**config.mk**
```make
export PLATFORM = asap7
export DESIGN_NAME = imm_gen_pipe
export DESIGN_NICKNAME = d
export VERILOG_FILES = /design/src/rtl/imm_gen_pipe.sv
export SDC_FILE = /design/constraint.sdc
export NUM_CORES = 1
export LEC_CHECK = 0
export BUFFER_PORTS_ARGS = -buffer_cell BUFx2_ASAP7_75t_R
export CAP_MARGIN = 10
export CORE_ASPECT_RATIO = 0.6
export CORE_MARGIN = 2.5
export CORE_UTILIZATION = 57
export CORNER = TC
export DETAILED_ROUTE_END_ITERATION = 12
export GPL_TIMING_DRIVEN = 0
export PLACE_DENSITY = 0.82
export SLEW_MARGIN = 20
export SYNTH_ARGS = -nofsm -noshare
export SYNTH_HDL_FRONTEND = slang
export SYNTH_SLANG_ARGS = --single-unit
```
**constraint.sdc**
```tcl
# times in ps, capacitances in fF
create_clock -name i_clk -period 400 [get_ports i_clk]
set_clock_uncertainty 10 [all_clocks]
set_input_delay 40 -clock i_clk [delete_from_list [all_inputs] [get_ports i_clk]]
set_output_delay 40 -clock i_clk [all_outputs]
set_load 1 [all_outputs]
```
**src/rtl/imm_gen_pipe.sv**
```systemverilog
// Registered ready/valid immediate-generation stage for the decode path.
// Decodes RV32I/RV64I immediates, sign-extends to XLEN and flags illegal opcodes.
module imm_gen_pipe #(
    parameter int XLEN  = 32,
    parameter int SKID  = 1,
    parameter int TAG_W = 8
) (
    input  logic             i_clk,
    input  logic             i_rst_n,
    input  logic             i_in_valid,
    output logic             o_in_ready,
    input  logic [31:0]      i_in_ins,
    input  logic [TAG_W-1:0] i_in_tag,
    output logic             o_out_valid,
    input  logic             i_out_ready,
    output logic [XLEN-1:0]  o_out_imm,
    output logic [2:0]       o_out_fmt,
    output logic             o_out_illegal,
    output logic [TAG_W-1:0] o_out_tag,
    output logic [15:0]      o_illegal_cnt
);

    localparam logic [2:0] FMT_R     = 3'd0;
    localparam logic [2:0] FMT_I     = 3'd1;
    localparam logic [2:0] FMT_S     = 3'd2;
    localparam logic [2:0] FMT_B     = 3'd3;
    localparam logic [2:0] FMT_U     = 3'd4;
    localparam logic [2:0] FMT_J     = 3'd5;
    localparam logic [2:0] FMT_SHAMT = 3'd6;
    localparam logic [2:0] FMT_ILL   = 3'd7;

    localparam logic [6:0] OPC_OPIMM  = 7'b0010011;
    localparam logic [6:0] OPC_LOAD   = 7'b0000011;
    localparam logic [6:0] OPC_JALR   = 7'b1100111;
    localparam logic [6:0] OPC_SYSTEM = 7'b1110011;
    localparam logic [6:0] OPC_STORE  = 7'b0100011;
    localparam logic [6:0] OPC_BRANCH = 7'b1100011;
    localparam logic [6:0] OPC_LUI    = 7'b0110111;
    localparam logic [6:0] OPC_AUIPC  = 7'b0010111;
    localparam logic [6:0] OPC_JAL    = 7'b1101111;
    localparam logic [6:0] OPC_OP     = 7'b0110011;

    typedef enum logic [1:0] {
        ST_EMPTY,
        ST_ONE,
        ST_FULL
    } state_t;

    logic [6:0]        w_opcode;
    logic [2:0]        w_funct3;
    logic              w_shamt_hi;
    logic signed [31:0] w_imm32;
    logic [XLEN-1:0]   w_imm;
    logic [2:0]        w_fmt;
    logic              w_ill;

    state_t            r_state;
    state_t            w_state_next;
    logic              w_in_ready;
    logic              w_in_fire;
    logic              w_out_fire;
    logic              w_load_out;
    logic              w_load_skid;
    logic              w_skid_to_out;
    logic              w_out_valid_next;

    logic              r_out_valid;
    logic [XLEN-1:0]   r_out_imm;
    logic [2:0]        r_out_fmt;
    logic              r_out_ill;
    logic [TAG_W-1:0]  r_out_tag;
    logic [XLEN-1:0]   r_skid_imm;
    logic [2:0]        r_skid_fmt;
    logic              r_skid_ill;
    logic [TAG_W-1:0]  r_skid_tag;
    logic [15:0]       r_illegal_cnt;

    assign w_opcode   = i_in_ins[6:0];
    assign w_funct3   = i_in_ins[14:12];
    assign w_shamt_hi = (XLEN == 64) ? i_in_ins[25] : 1'b0;

    // Every immediate is assembled as a signed 32-bit value; widening the
    // signed value then gives the XLEN=64 sign extension for free.
    always_comb begin
        w_imm32 = '0;
        w_fmt   = FMT_ILL;
        w_ill   = 1'b1;
        if (i_in_ins[1:0] == 2'b11) begin
            w_ill = 1'b0;
            case (w_opcode)
                OPC_OPIMM: begin
                    if (w_funct3 == 3'b001 || w_funct3 == 3'b101) begin
                        w_fmt   = FMT_SHAMT;
                        w_imm32 = {26'b0, w_shamt_hi, i_in_ins[24:20]};
                    end else begin
                        w_fmt   = FMT_I;
                        w_imm32 = {{20{i_in_ins[31]}}, i_in_ins[31:20]};
                    end
                end
                OPC_LOAD, OPC_JALR, OPC_SYSTEM: begin
                    w_fmt   = FMT_I;
                    w_imm32 = {{20{i_in_ins[31]}}, i_in_ins[31:20]};
                end
                OPC_STORE: begin
                    w_fmt   = FMT_S;
                    w_imm32 = {{20{i_in_ins[31]}}, i_in_ins[31:25], i_in_ins[11:7]};
                end
                OPC_BRANCH: begin
                    w_fmt   = FMT_B;
                    w_imm32 = {{19{i_in_ins[31]}}, i_in_ins[31], i_in_ins[7],
                               i_in_ins[30:25], i_in_ins[11:8], 1'b0};
                end
                OPC_LUI, OPC_AUIPC: begin
                    w_fmt   = FMT_U;
                    w_imm32 = {i_in_ins[31:12], 12'b0};
                end
                OPC_JAL: begin
                    w_fmt   = FMT_J;
                    w_imm32 = {{11{i_in_ins[31]}}, i_in_ins[31], i_in_ins[19:12],
                               i_in_ins[20], i_in_ins[30:21], 1'b0};
                end
                OPC_OP: begin
                    w_fmt = FMT_R;
                end
                default: begin
                    w_fmt = FMT_ILL;
                    w_ill = 1'b1;
                end
            endcase
        end
    end

    assign w_imm = XLEN'(w_imm32);

    assign w_in_ready = i_rst_n && ((SKID != 0) ? (r_state != ST_FULL)
                                                : (!r_out_valid || i_out_ready));
    assign w_in_fire  = i_in_valid && w_in_ready;
    assign w_out_fire = r_out_valid && i_out_ready;

    // In skid mode the second entry only fills when the output is stalled,
    // so in_ready depends on registered state alone.
    always_comb begin
        w_state_next     = r_state;
        w_load_out       = 1'b0;
        w_load_skid      = 1'b0;
        w_skid_to_out    = 1'b0;
        w_out_valid_next = r_out_valid;
        if (SKID != 0) begin
            case (r_state)
                ST_EMPTY: begin
                    if (w_in_fire) begin
                        w_state_next = ST_ONE;
                        w_load_out   = 1'b1;
                    end
                end
                ST_ONE: begin
                    if (w_in_fire && !w_out_fire) begin
                        w_state_next = ST_FULL;
                        w_load_skid  = 1'b1;
                    end else if (!w_in_fire && w_out_fire) begin
                        w_state_next = ST_EMPTY;
                    end else if (w_in_fire && w_out_fire) begin
                        w_load_out = 1'b1;
                    end
                end
                ST_FULL: begin
                    if (w_out_fire) begin
                        w_state_next  = ST_ONE;
                        w_skid_to_out = 1'b1;
                    end
                end
                default: w_state_next = ST_EMPTY;
            endcase
            w_out_valid_next = (w_state_next != ST_EMPTY);
        end else begin
            w_load_out       = w_in_fire;
            w_out_valid_next = w_in_fire || (r_out_valid && !i_out_ready);
        end
    end

    always_ff @(posedge i_clk) begin
        if (!i_rst_n) begin
            r_state       <= ST_EMPTY;
            r_out_valid   <= 1'b0;
            r_out_imm     <= '0;
            r_out_fmt     <= '0;
            r_out_ill     <= 1'b0;
            r_out_tag     <= '0;
            r_skid_imm    <= '0;
            r_skid_fmt    <= '0;
            r_skid_ill    <= 1'b0;
            r_skid_tag    <= '0;
            r_illegal_cnt <= '0;
        end else begin
            r_state     <= w_state_next;
            r_out_valid <= w_out_valid_next;
            if (w_load_out) begin
                r_out_imm <= w_imm;
                r_out_fmt <= w_fmt;
                r_out_ill <= w_ill;
                r_out_tag <= i_in_tag;
            end else if (w_skid_to_out) begin
                r_out_imm <= r_skid_imm;
                r_out_fmt <= r_skid_fmt;
                r_out_ill <= r_skid_ill;
                r_out_tag <= r_skid_tag;
            end
            if (w_load_skid) begin
                r_skid_imm <= w_imm;
                r_skid_fmt <= w_fmt;
                r_skid_ill <= w_ill;
                r_skid_tag <= i_in_tag;
            end
            if (w_in_fire && w_ill && (r_illegal_cnt != 16'hFFFF)) begin
                r_illegal_cnt <= r_illegal_cnt + 16'd1;
            end
        end
    end

    assign o_in_ready    = w_in_ready;
    assign o_out_valid   = r_out_valid;
    assign o_out_imm     = r_out_imm;
    assign o_out_fmt     = r_out_fmt;
    assign o_out_illegal = r_out_ill;
    assign o_out_tag     = r_out_tag;
    assign o_illegal_cnt = r_illegal_cnt;

endmodule

```
* Word-level counts from Yosys, hierarchy flattened
Index checks and enable logic that the tools add are counted.
Storage, ports and cells: memory bits (read-only) 0, bits in writable memories 0, bits in latches 0, bits in registers 107, word-level logic and storage cells 76, input port bits 44, memories kept 0
Cells by class: div/mod/pow operators 0, $mul 0, mux-type cells 30, $add $sub $neg 1, $lt $le $gt $ge 0, bitwise operators 0, eq/ne operators 17, reduce and logical (&&, ||, !) cells 17, shift-type cells 0
Operators with widths (number):
- 32-bit one-hot mux with 6 select lines | 1
- 32-bit two-way mux | 4
- 7-bit == test (second input constant) | 4
- 7-bit by 6-bit == test with 1-bit output (second input constant) | 3
- 3-bit one-hot mux with 7 select lines | 1
- 16-bit by 1-bit adder with 16-bit output (second input constant) | 1
- 8-bit two-way mux | 2
- 16-bit != test (second input constant) | 1
- 7-bit by 5-bit == test with 1-bit output (second input constant) | 2
- 1-bit two-way mux | 12
- 3-bit two-way mux | 4
- 10-bit OR reduction | 1
- 1-bit logical AND | 8
- 2-bit two-way mux | 4
- 7-bit by 2-bit == test with 1-bit output (second input constant) | 1
- 2-bit one-hot mux with 3 select lines | 1
- 2-bit == test (second input constant) | 2
- 2-bit nonzero test | 2
- 3-bit by 1-bit == test with 1-bit output (second input constant) | 1
- 3-bit == test (second input constant) | 1
- 3-bit OR reduction | 1
- 2-bit by 1-bit == test with 1-bit output (second input constant) | 1
- 1-bit logical NOT | 2
- 2-bit logical NOT | 1
- other kinds (4) | 4

* Longest topological paths before layout
Gate-level depths: netlist (run 1).
depth after elaboration 9, depth in mapped cells 7

* Worst setup path before layout (run 1)
Ideal clock, no wire load.
path type flip-flop to flip-flop, start point register r_state[0], end point register r_out_imm[29], in the netlist o_out_imm[29], setup slack 108.4 ps, cell stages (with the launch flop) 8, clock period less this slack 291.6 ps, data arrival time 261.5 ps, cell sequence DFFHQNx1 INVx1 OR4x1 BUFx2 AND2x2 AO21x1 NAND2x1 OA211x2
On the way: longest elaborated chain between the ends 9, elaborated cells on any way between the ends 18, those cells by class eq/ne (3); mux (7); reduce/logical (8)
RTL lines:
- start, declared | RTL line 57 | state_t r_state;
- start signal, assigned | RTL line 195 | r_state <= w_state_next;
- 2-bit != test | RTL line 135 | assign w_in_ready = i_rst_n && ((SKID != 0) ? (r_state != ST_FULL)
- 1-bit logical AND | RTL line 135
- 1-bit logical AND | RTL line 137 | assign w_in_fire = i_in_valid && w_in_ready;
- 1-bit logical AND or 1-bit logical NOT (tied branches) | RTL line 162, 160
- 1-bit two-way mux or 1-bit logical AND (tied branches) | RTL line 162, 160
- 1-bit two-way mux | RTL line 160 | end else if (!w_in_fire && w_out_fire) begin
- 1-bit two-way mux | RTL line 157 | if (w_in_fire && !w_out_fire) begin
- 1-bit one-hot mux with 2 select lines | RTL line 149 | case (r_state)
- 32-bit two-way mux or 2-bit nonzero test (tied branches)
- end signal, assigned | RTL line 198 | r_out_imm <= w_imm;
- end signal, assigned | RTL line 203 | r_out_imm <= r_skid_imm;
- end, declared | RTL line 68 | logic [XLEN-1:0] r_out_imm;
Parallel ways exist; a longest one is shown, timed or not. A chain may end at the register's enable or synchronous reset.

* Worst setup path after layout (run 1)
start point register r_state[0], end point register r_out_imm[11], in the netlist o_out_imm[11]
Same word-level chain as after synthesis.

==> qor.txt, run 1 <==
status -> finished clean
final instance area -> 94.0 sq um
Post-CTS Resized -> 0
post-synthesis register bit count -> 107
antenna cells -> 0
Post-DP HPWL -> 1530 um
GRT overflow -> 0
total power -> 708 uW
Synth cell types -> 37
die footprint -> 289 sq um
pwr dens -> 7530 nW/um^2
Area growth syn-to-layout -> 16.6%
Reg area -> 31.2 sq um
reg-to-reg endpoint -> o_out_imm[11]$_SDFFE_PN0P_
Port Buffers -> 103
max incr delay on CP -> 77 ps
routed vias -> 6420
M3 wire length -> 820 um
share of cells above drive strength 1 -> 0.494
Synth Instances -> 668
Die Width -> 20.4 um
Post-CTS Setup Inserts -> 0
vias in the first global route -> 5866
DR WL M4 -> 327 um
multi-input logic area -> 41.5 sq um
final hold viol count -> 0
fmax -> 3.06 GHz
R2R depth -> 7
WL per Instance -> 2.31 um
Inserted Clock Buffers -> 9
main area contributors after synthesis -> DFFHQNx1 (39%), OA211x2 (12%), AND2x2 (8.7%)
Lkg Pwr -> 0.0955 uW
Synth top area share -> 0.387
detailed-route DRC error count -> 0
Startpoint Class -> flip-flop
# clock sinks -> 107
GRT Resource Usage Total -> 0.0823
CTS Root Cell -> BUFx4
Syn Nets -> 712
kind of critical path -> reg -> reg
Final #Nets -> 840
vias per cell -> 7.40
relative slew slack -> 0.761
Core Area -> 136 sq um
initial core utilization -> 0.592
Critical Path AT -> 372 ps
H-tree Lvls -> 3
Final Setup Violations -> 0
Max Root-Sink Buffers -> 2
Post-Syn Area per Cell -> 0.121 sq um
Critical R2R Launch -> r_state[0]$_SDFF_PN0_
Top Ports -> 106
Iteration-0 DRC Markers -> 160
Finished Layout Cells -> 867
Worst Path Required -> 445 ps
Synth Warn # -> 1
worst IR drop on VDD -> 0.00283 V
drt first pass iters -> 4
fin crit share -> 0.818
fill count -> 722
Area after DPL -> 90.0 sq um
top_reg_cell synth -> DFFHQNx1
critical path, cell by cell -> INVx1 -> OR4x1 -> BUFx3 -> BUFx2 -> NAND2x1 -> OA21x2 -> OA211x2
final setup TNS -> 0 ps
Worst Hold Class -> in -> reg
Max-Cap Viols -> 0
Antenna Nets Post-Route -> 0
Clock transition at path regs -> 33 ps
crit path to -> o_out_imm[11]$_SDFFE_PN0P_
CTS tree -> done
Stages on worst setup path -> 7
final core occ -> 0.690
sequential share of the synthesized area -> 0.387
Crit. Startpoint -> r_state[0]$_SDFF_PN0_
RSZ-0062 raised after global routing -> no
critical path's slowest cell -> DFFHQNx1
largest fanout on the critical path -> 10
worst path buffer plus inverter count -> 3
Die Ht -> 14.2 um
area of the mapped netlist -> 80.6 sq um
M2 WL -> 768 um
cell accounting for the most synthesized area -> DFFHQNx1
Slew Viols, Final -> 0
R2R Setup Slk -> 73 ps
Total Wirelength -> 2010 um
Routability Congestion -> 0.550
crit end category -> flip-flop
largest net degree at the start of global routing -> 18
site row count -> 33
Clock Latency Late Sink -> 68 ps
Post-synth ARST share -> 0
Tmin final -> 327 ps
Worst-Margin Slew -> 76.4 ps
critical path's top delay family -> buffers and inverters
first-pass GRT wire length -> 3030 um
Placed Cells -> 837
logic make-up after synthesis:
kind of cell / count (synthesis) / share of synthesized area
simple gates: 234 / 0.264
compound gates: 173 / 0.233
xor+xnor: 9 / 0.0181
flops: 107 / 0.387
buf+inv: 145 / 0.0982
report_power, final:
part / internal, uW / switching (uW)
logic: 62.3 / 56.9
clock network: 134 / 109
registers: 337 / 8.67
total: 534 / 174
cells in the mapped netlist (3+ instances only):
library cell and count:
AO221x1 8, AO32x1 3, OA21x2 23, BUFx3 5, AND2x2 80, DFFHQNx1 107, OR3x1 13, OA211x2 85
BUFx2 38, AND3x1 22, NAND2x1 65, AND4x1 9, OR2x2 10, INVx2 3, AND5x1 3, INVx1 97
XNOR2x2 8, OR4x1 6, NOR2x1 16, AO21x1 48
worst min-delay path by stage:
| stage | from | end | slack, ps | cells past startpoint |
|---|---|---|---|---|
| after floorplan | i_in_ins[25] | o_out_imm[5]$_SDFFE_PN0P_ | 53 | 2 |
| after global placement | r_skid_tag[1]$_SDFFE_PN0P_ | r_skid_tag[1]$_SDFFE_PN0P_ | 65 | 2 |
| after detailed placement | r_skid_imm[11]$_SDFFE_PN0P_ | r_skid_imm[11]$_SDFFE_PN0P_ | 66 | 2 |
| after CTS | i_out_ready | r_state[0]$_SDFF_PN0_ | 7 | 3 |
| after global routing | i_in_ins[14] | r_skid_imm[14]$_SDFFE_PN0P_ | 5 | 3 |
| final | i_in_ins[19] | r_skid_imm[19]$_SDFFE_PN0P_ | 8 | 3 |
layout make-up:
cell class / count / area share
Buffer: 45 / 0.0372
Clock buffer: 15 / 0.0279
Clock inverter: 1 / 0.00341
Inverter: 100 / 0.0470
Multi-Input combinational cell: 416 / 0.441
Sequential cell: 107 / 0.332
Tap cell: 66 / 0.0205
Timing Repair Buffer: 117 / 0.0907
placed cells by master (no fill, tap or decap), types with 2 or more instances in the layout:
cell type,count
BUFx2,156
DFFHQNx1,107
INVx1,97
OA211x2,85
AND2x2,80
NAND2x1,65
AO21x1,48
OA21x2,23
AND3x1,22
NOR2x1,16
OR3x1,13
OR2x2,10
AND4x1,9
BUFx4,9
AO221x1,8
XNOR2x2,8
OR4x1,6
BUFx3,5
INVx2,3
AO32x1,3
AND5x1,3
BUFx24,3
OAI21x1,2
BUFx6f,2
sequential cells by signal, summed over array words and instances, names as in the netlist:
name,flops
r_skid_tag,8
o_out_fmt,3
r_skid_fmt,3
r_state,2
o_out_tag,8
r_skid_imm,32
o_out_valid,1
o_out_imm,32
o_illegal_cnt,16
r_skid_ill,1
o_out_illegal,1
stage by stage:
| step | hold slack [ps] | setup WS, ps |
|---|---|---|
| 2_1_floorplan | 52.8 | 108 |
| 3_3_place_gp | 65.2 | 79.7 |
| 3_5_place_dp | 65.7 | 77.4 |
| 4_1_cts | 7.27 | 74.0 |
| 5_1_grt | 5.31 | 61.7 |
| 6_report | 8.30 | 72.8 |
metal layers:
metal / part of all wire / track usage / up-vias
M1: - / - / 2484
M7: 0 / 0 / -
M4: 0.16 / 0.0458 / 72
M6: 0 / 0 / 0
M5: 0.045 / 0.0227 / 0
M3: 0.41 / 0.141 / 509
M2: 0.38 / 0.195 / 3355
tightest hold or removal path, stage by stage:
cell and delay, ps:
BUFx2 15, AND2x2 19, OA211x2 30
what timing repair did:
action	in CTS	in global routing
endpoints found under the setup margin	0	0
hold buffers	14	0
hold endpoints to repair	19	0
Power figures use the tool's default switching activity.
==> run 2, diff against run 1 <==
--- a/config.mk
+++ b/config.mk
@@ -5,11 +5,12 @@
 export SDC_FILE = /design/constraint.sdc
 export NUM_CORES = 1
 export LEC_CHECK = 0
+export ABC_AREA = 1
 export BUFFER_PORTS_ARGS = -buffer_cell BUFx2_ASAP7_75t_R
 export CAP_MARGIN = 10
 export CORE_ASPECT_RATIO = 0.6
 export CORE_MARGIN = 2.5
-export CORE_UTILIZATION = 57
+export CORE_UTILIZATION = 58
 export CORNER = TC
 export DETAILED_ROUTE_END_ITERATION = 12
 export GPL_TIMING_DRIVEN = 0
==> constraint.sdc (replaced) <==
# times in ps, capacitances in fF
create_clock -name i_clk -period 320 [get_ports i_clk]
set_clock_uncertainty 10 [all_clocks]
set_input_delay 32 -clock i_clk [delete_from_list [all_inputs] [get_ports i_clk]]
set_output_delay 32 -clock i_clk [all_outputs]
set_load 1 [all_outputs]
==> run 2 against run 1 <==
Effect of this change: combinational power up 29%; final cell count up 9.2%; synthesized area increased by 8.1%; count of clock-buffer cells in the layout shrank 5; critical path depth increased by 2; non-clock buffer count grew 47; core utilization rose by 2.6 points; critical path type unchanged; synthesized cell count up 4.2%; cell area grew 10%; total power rose by 12%; register-to-register slack worse by 65 ps; routed wire length increased by 4.7%.
==> qor.txt, run 2 <==
Critical Path AT -> 356 ps
initial core utilization -> 0.602
Clock Latency Late Sink -> 69 ps
Setup WS pre-CTS -> -15.6 ps
RSZ-0062 raised after global routing -> no
die footprint -> 302 sq um
Tmin final -> 312 ps
main area contributors after synthesis -> DFFHQNx1 (36%), AOI21x1 (12%), AO21x1 (10%)
final instance area -> 104 sq um
Max-Cap Viols -> 0
Post-Syn Area per Cell -> 0.125 sq um
most common cell after layout, fill and taps aside -> BUFx2
Combinational Power Share -> 0.194
detailed-route DRC error count -> 0
Slew Viols, Final -> 0
Synth cell types -> 33
GRT Resource Usage Total -> 0.0830
hold slack -> 4.00 ps
first-pass GRT wire length -> 3260 um
final hold viol count -> 0
post-synthesis register bit count -> 107
worst IR drop on VDD -> 0.00295 V
Top Ports -> 106
final setup TNS -> 0 ps
kind of critical path -> reg -> reg
fmax -> 3.21 GHz
Setup WS post-layout -> 8.31 ps
multi-input logic area -> 48.5 sq um
Die Ht -> 14.5 um
Pint -> 555 uW
Post-synth ARST share -> 0
drt first pass iters -> 4
largest fanout on the critical path -> 10
CTS tree -> done
Worst-Margin Slew -> 69.1 ps
Port Buffers -> 104
largest net degree at the start of global routing -> 19
clock share of power -> 0.268
sequential share of the synthesized area -> 0.358
vias in the first global route -> 6211
Iteration-0 DRC Markers -> 101
GRT overflow -> 0
share of cells above drive strength 1 -> 0.371
area of the mapped netlist -> 87.1 sq um
Inserted Clock Buffers -> 9
M2 WL -> 803 um
Area growth syn-to-layout -> 19.0%
top_reg_cell synth -> DFFHQNx1
Routability Congestion -> 0.575
M3 wire length -> 923 um
Seq pwr share -> 0.538
cell accounting for the most synthesized area -> DFFHQNx1
Area after DPL -> 96.7 sq um
Antenna Nets Post-Route -> 0
WL per Instance -> 2.22 um
DR WL M4 -> 288 um
Worst Hold Class -> in -> reg
total power -> 792 uW
Lkg Pwr -> 0.0989 uW
# clock sinks -> 107
status -> finished clean
CTS Root Cell -> BUFx4
fin crit share -> 0.974
H-tree Lvls -> 3
Core Area -> 145 sq um
Max Root-Sink Buffers -> 2
routed vias -> 6816
top-count cell post-synth -> DFFHQNx1
pwr dens -> 7640 nW/um^2
commonest cells after routing, fill and taps aside -> BUFx2 (176), DFFHQNx1 (107), AO21x1 (100)
Synth Warn # -> 1
antenna cells -> 0
Synth top area share -> 0.358
Final Setup Violations -> 0
Post-DP HPWL -> 1660 um
crit end category -> flip-flop
Worst Path Required -> 364 ps
Sw Ratio -> 0.300
Clock transition at path regs -> 35 ps
Synth Instances -> 696
Final #Nets -> 918
Total Wirelength -> 2100 um
switching power total -> 238 uW
site row count -> 34
relative slew slack -> 0.784
DR top layer -> M6
vias per cell -> 7.20
Reg area -> 31.2 sq um
Syn Nets -> 740
Synth top cells by count -> DFFHQNx1 (107), AO21x1 (100), AOI21x1 (87)
Startpoint Class -> flip-flop
fill count -> 744
Die Width -> 20.8 um
## run 2: changes by cell type after synthesis, sizes merged, moves of 18 or more
cell   before  now
AND2       81   29
OA211      85    1
OAI21       2   41
AOI21       1   87
AND3       23    5
NOR2       17   83
AO21       49  100
## run 2: what timing repair did
| action | in CTS | in global routing |
|---|---|---|
| hold endpoints to repair | 59 | 0 |
| pin swaps | 0 | 3 |
| gates cloned | 0 | 0 |
| hold buffers | 55 | 0 |
| setup endpoints to repair | 71 | 77 |
| resized for setup | 7 | 13 |
| setup buffers | 3 | 5 |
## run 2: final cells by class
| type | instances | share of cell area |
|---|---|---|
| plain buffers | 42 | 0.0382 |
| clock buffers | 10 | 0.00998 |
| repair buffers | 167 | 0.119 |
| multi-input cells | 457 | 0.467 |
| inverters | 90 | 0.0401 |
| clock inverters | 6 | 0.00576 |
| well taps | 68 | 0.0191 |
| flip-flops and latches | 107 | 0.301 |
## run 2: final timing paths
path,cells after the start,slack (ps),startpoint,endpoint
worst min register to register,1,53,o_out_imm[0]$_SDFFE_PN0P_,o_out_imm[0]$_SDFFE_PN0P_
worst max register to register,9,8,r_state[0]$_SDFF_PN0_,r_skid_ill$_SDFFE_PN0P_
worst max-delay path,9,8,r_state[0]$_SDFF_PN0_,r_skid_ill$_SDFFE_PN0P_
worst min-delay path,4,4,i_in_ins[20],o_out_imm[20]$_SDFFE_PN0P_
## run 2: logic make-up (layout without fill, tap and decap cells)
logic type,count (synthesis),after routing,share of synthesized area
AOI/OAI and AO/OA,260,260,0.316
xor gates and xnor gates,10,10,0.0184
buffers and inverters,132,315,0.0900
DFF,107,107,0.358
and+or+nand+nor,187,187,0.217
## run 2: worst max-delay path: stages, from the launching register on
cell      delay [ps]
DFFHQNx1          55
INVx1             19
NOR2x1            20
NOR2x1            23
NAND2x2           26
NOR2x2            29
INVx2             26
BUFx2             40
AO21x1            31
AOI21x1           13
## run 2: metal layers
| metal | up-vias | track usage |
|---|---|---|
| M2 | 3601 | 0.198 |
| M6 | 0 | 0 |
| M7 | - | 0 |
| M1 | 2620 | - |
| M4 | 82 | 0.0358 |
| M5 | 2 | 0.0205 |
| M3 | 511 | 0.151 |
## run 2: power by group through the flow
stage / Sequential (uW) / Clock, uW / Combinational, uW
2_1_floorplan: 443 / 0 / 99.3
3_3_place_gp: 444 / 0 / 137
3_5_place_dp: 444 / 0 / 139
4_1_cts: 426 / 213 / 152
5_1_grt: 427 / 224 / 161
6_report: 426 / 213 / 154
## run 2: metrics by stage
stage | util | instances
detailed placement | 0.668 | 868
global route | 0.716 | 947
global placement | 0.668 | 868
finish | 0.716 | 947
CTS | 0.711 | 942
floorplan | - | 696
==> run 3, diff against run 2 <==
--- a/config.mk
+++ b/config.mk
@@ -9,12 +9,12 @@
 export BUFFER_PORTS_ARGS = -buffer_cell BUFx2_ASAP7_75t_R
 export CAP_MARGIN = 10
 export CORE_ASPECT_RATIO = 0.6
-export CORE_MARGIN = 2.5
-export CORE_UTILIZATION = 58
+export CORE_MARGIN = 3
+export CORE_UTILIZATION = 55
 export CORNER = TC
 export DETAILED_ROUTE_END_ITERATION = 12
 export GPL_TIMING_DRIVEN = 0
-export PLACE_DENSITY = 0.82
+export PLACE_DENSITY_LB_ADDON = 0.05
 export SLEW_MARGIN = 20
 export SYNTH_ARGS = -nofsm -noshare
 export SYNTH_HDL_FRONTEND = slang
==> run 3 against run 2 <==
Effect of this change: worst setup slack gained 4.0 ps; hold slack improved by 0.17 ps; via count fell by 0.23%; routed wire length increased by 4.9%; sequential power barely moved; cell area is 1.2% higher; sequential cell count stayed put; sequential share of layout area decreased by 0.35 points; critical endpoint is now o_out_imm[18]$_SDFFE_PN0P_; largest power group unchanged; highest routed layer is now M5.
==> qor.txt, run 3 (same netlist as run 2, synthesis figures left out) <==
status -> finished clean
site row count -> 35
Sw Ratio -> 0.281
crit end category -> flip-flop
most common cell after layout, fill and taps aside -> BUFx2
switching power total -> 238 uW
detailed-route DRC error count -> 0
Combinational Power Share -> 0.181
final setup TNS -> 0 ps
Max Root-Sink Buffers -> 2
H-tree Lvls -> 3
Critical R2R Launch -> r_state[0]$_SDFF_PN0_
Final Setup Violations -> 0
largest fanout on the critical path -> 10
Hold Startpoint -> i_rst_n
M4 global-route usage -> 0.0342
Slew Viols, Final -> 0
CTS tree -> done
global routing M2 resource utilization -> 0.178
Iteration-0 DRC Markers -> 114
Top Ports -> 106
antenna cells -> 0
Lkg Pwr -> 0.101 uW
Setup WS post-layout -> 12.3 ps
fill count -> 861
total power -> 849 uW
largest net degree at the start of global routing -> 19
Worst Hold Class -> in -> reg
Finished Layout Cells -> 952
final hold viol count -> 0
relative slew slack -> 0.783
commonest cells after routing, fill and taps aside -> BUFx2 (176), DFFHQNx1 (107), AO21x1 (100)
die footprint -> 350 sq um
GRT overflow -> 0
fin crit share -> 0.962
pwr dens -> 8090 nW/um^2
Max-Cap Viols -> 0
drt first pass iters -> 4
fmax -> 3.25 GHz
final core occ -> 0.685
vias per cell -> 7.14
Total Wirelength -> 2200 um
Critical Path AT -> 363 ps
Port Buffers -> 104
initial core utilization -> 0.569
Clock Latency Late Sink -> 71 ps
first-pass GRT wire length -> 3400 um
Core Area -> 153 sq um
GRT Resource Usage Total -> 0.0751
Placed Cells -> 870
grt M3 use -> 0.134
Post-DP HPWL -> 1740 um
Setup WS pre-CTS -> -26.4 ps
Worst-Margin Slew -> 69.3 ps
CTS Root Cell -> BUFx4
Die Ht -> 15.7 um
Antenna Nets Post-Route -> 0
worst IR drop on VDD -> 0.00348 V
routed vias -> 6800
Tmin final -> 308 ps
vias in the first global route -> 6342
# clock sinks -> 107
Crit. Startpoint -> r_state[0]$_SDFF_PN0_
GR peak layer -> M2
Routability Congestion -> 0.560
Worst Path Required -> 375 ps
Area growth syn-to-layout -> 20.4%
Clock transition at path regs -> 34 ps
Die Width -> 22.2 um
Seq pwr share -> 0.502
share of cells above drive strength 1 -> 0.373
Pint -> 611 uW
WL per Instance -> 2.32 um
kind of critical path -> reg -> reg
Startpoint Class -> flip-flop
clock share of power -> 0.317
Final #Nets -> 921
Inserted Clock Buffers -> 9
run 3: cell types whose count changed in the layout (fill, tap and decap cells not counted), sizes merged:
cell,change
BUF,+5
INV,-3
CKINVDC,+1
run 3: final cells by class:
cell class | instances | area, sq um | share of cell area
multi-input cells | 457 | 48.5 | 0.462
flip-flops and latches | 107 | 31.2 | 0.297
well taps | 70 | 2.04 | 0.0195
repair buffers | 170 | 12.5 | 0.120
clock buffers | 12 | 1.87 | 0.0178
inverters | 90 | 4.16 | 0.0396
clock inverters | 4 | 0.642 | 0.00611
plain buffers | 42 | 3.99 | 0.0381
run 3: final timing paths:
kind / to / slack [ps] / depth (start not counted)
worst max-delay path: o_out_imm[18]$_SDFFE_PN0P_ / 12 / 9
worst max register to register: o_out_imm[18]$_SDFFE_PN0P_ / 12 / 9
worst min-delay path: o_out_imm[7]$_SDFFE_PN0P_ / 4 / 4
worst min register to register: o_out_imm[0]$_SDFFE_PN0P_ / 52 / 1
run 3: metrics by stage:
stage | cell area, sq um | hold WS, ps
after floorplan | 87.1 | 26.8
after global placement | 96.8 | 50.9
after detailed placement | 96.8 | 51.4
after CTS | 104 | 1.98
after global routing | 105 | 0.890
final | 105 | 4.17
run 3: what timing repair did:
action / CTS / global route
endpoints found under the setup margin: 65 / 72
endpoints found under the hold margin: 67 / 0
setup buffers: 2 / 8
gates resized for setup: 8 / 14
hold buffers: 56 / 0
gates cloned: 0 / 0
pin swaps: 0 / 1
run 3: power by group through the flow:
| stage | clock network, uW | logic, uW | registers [uW] |
|---|---|---|---|
| after floorplan | 0 | 99.3 | 443 |
| after CTS | 270 | 153 | 426 |
| after detailed placement | 0 | 140 | 444 |
| after global placement | 0 | 138 | 444 |
| after global routing | 281 | 162 | 427 |
| final | 269 | 153 | 426 |
run 3: routing by layer:
metal | up-vias | share of wire | routed length (um)
M7 | - | 0 | 0
M4 | 80 | 0.13 | 279
M6 | 0 | 0 | 0
M2 | 3650 | 0.41 | 896
M1 | 2625 | - | -
M3 | 445 | 0.43 | 939
M5 | 0 | 0.040 | 89
run 3: critical path, cell delays in order (launching register included):
cell	delay, ps
DFFHQNx1	55
INVx1	16
NOR2x1	20
AND3x2	47
INVx1	26
BUFx3	37
BUFx3	35
AO21x1	26
OAI21x1	15
AOI21x1	11
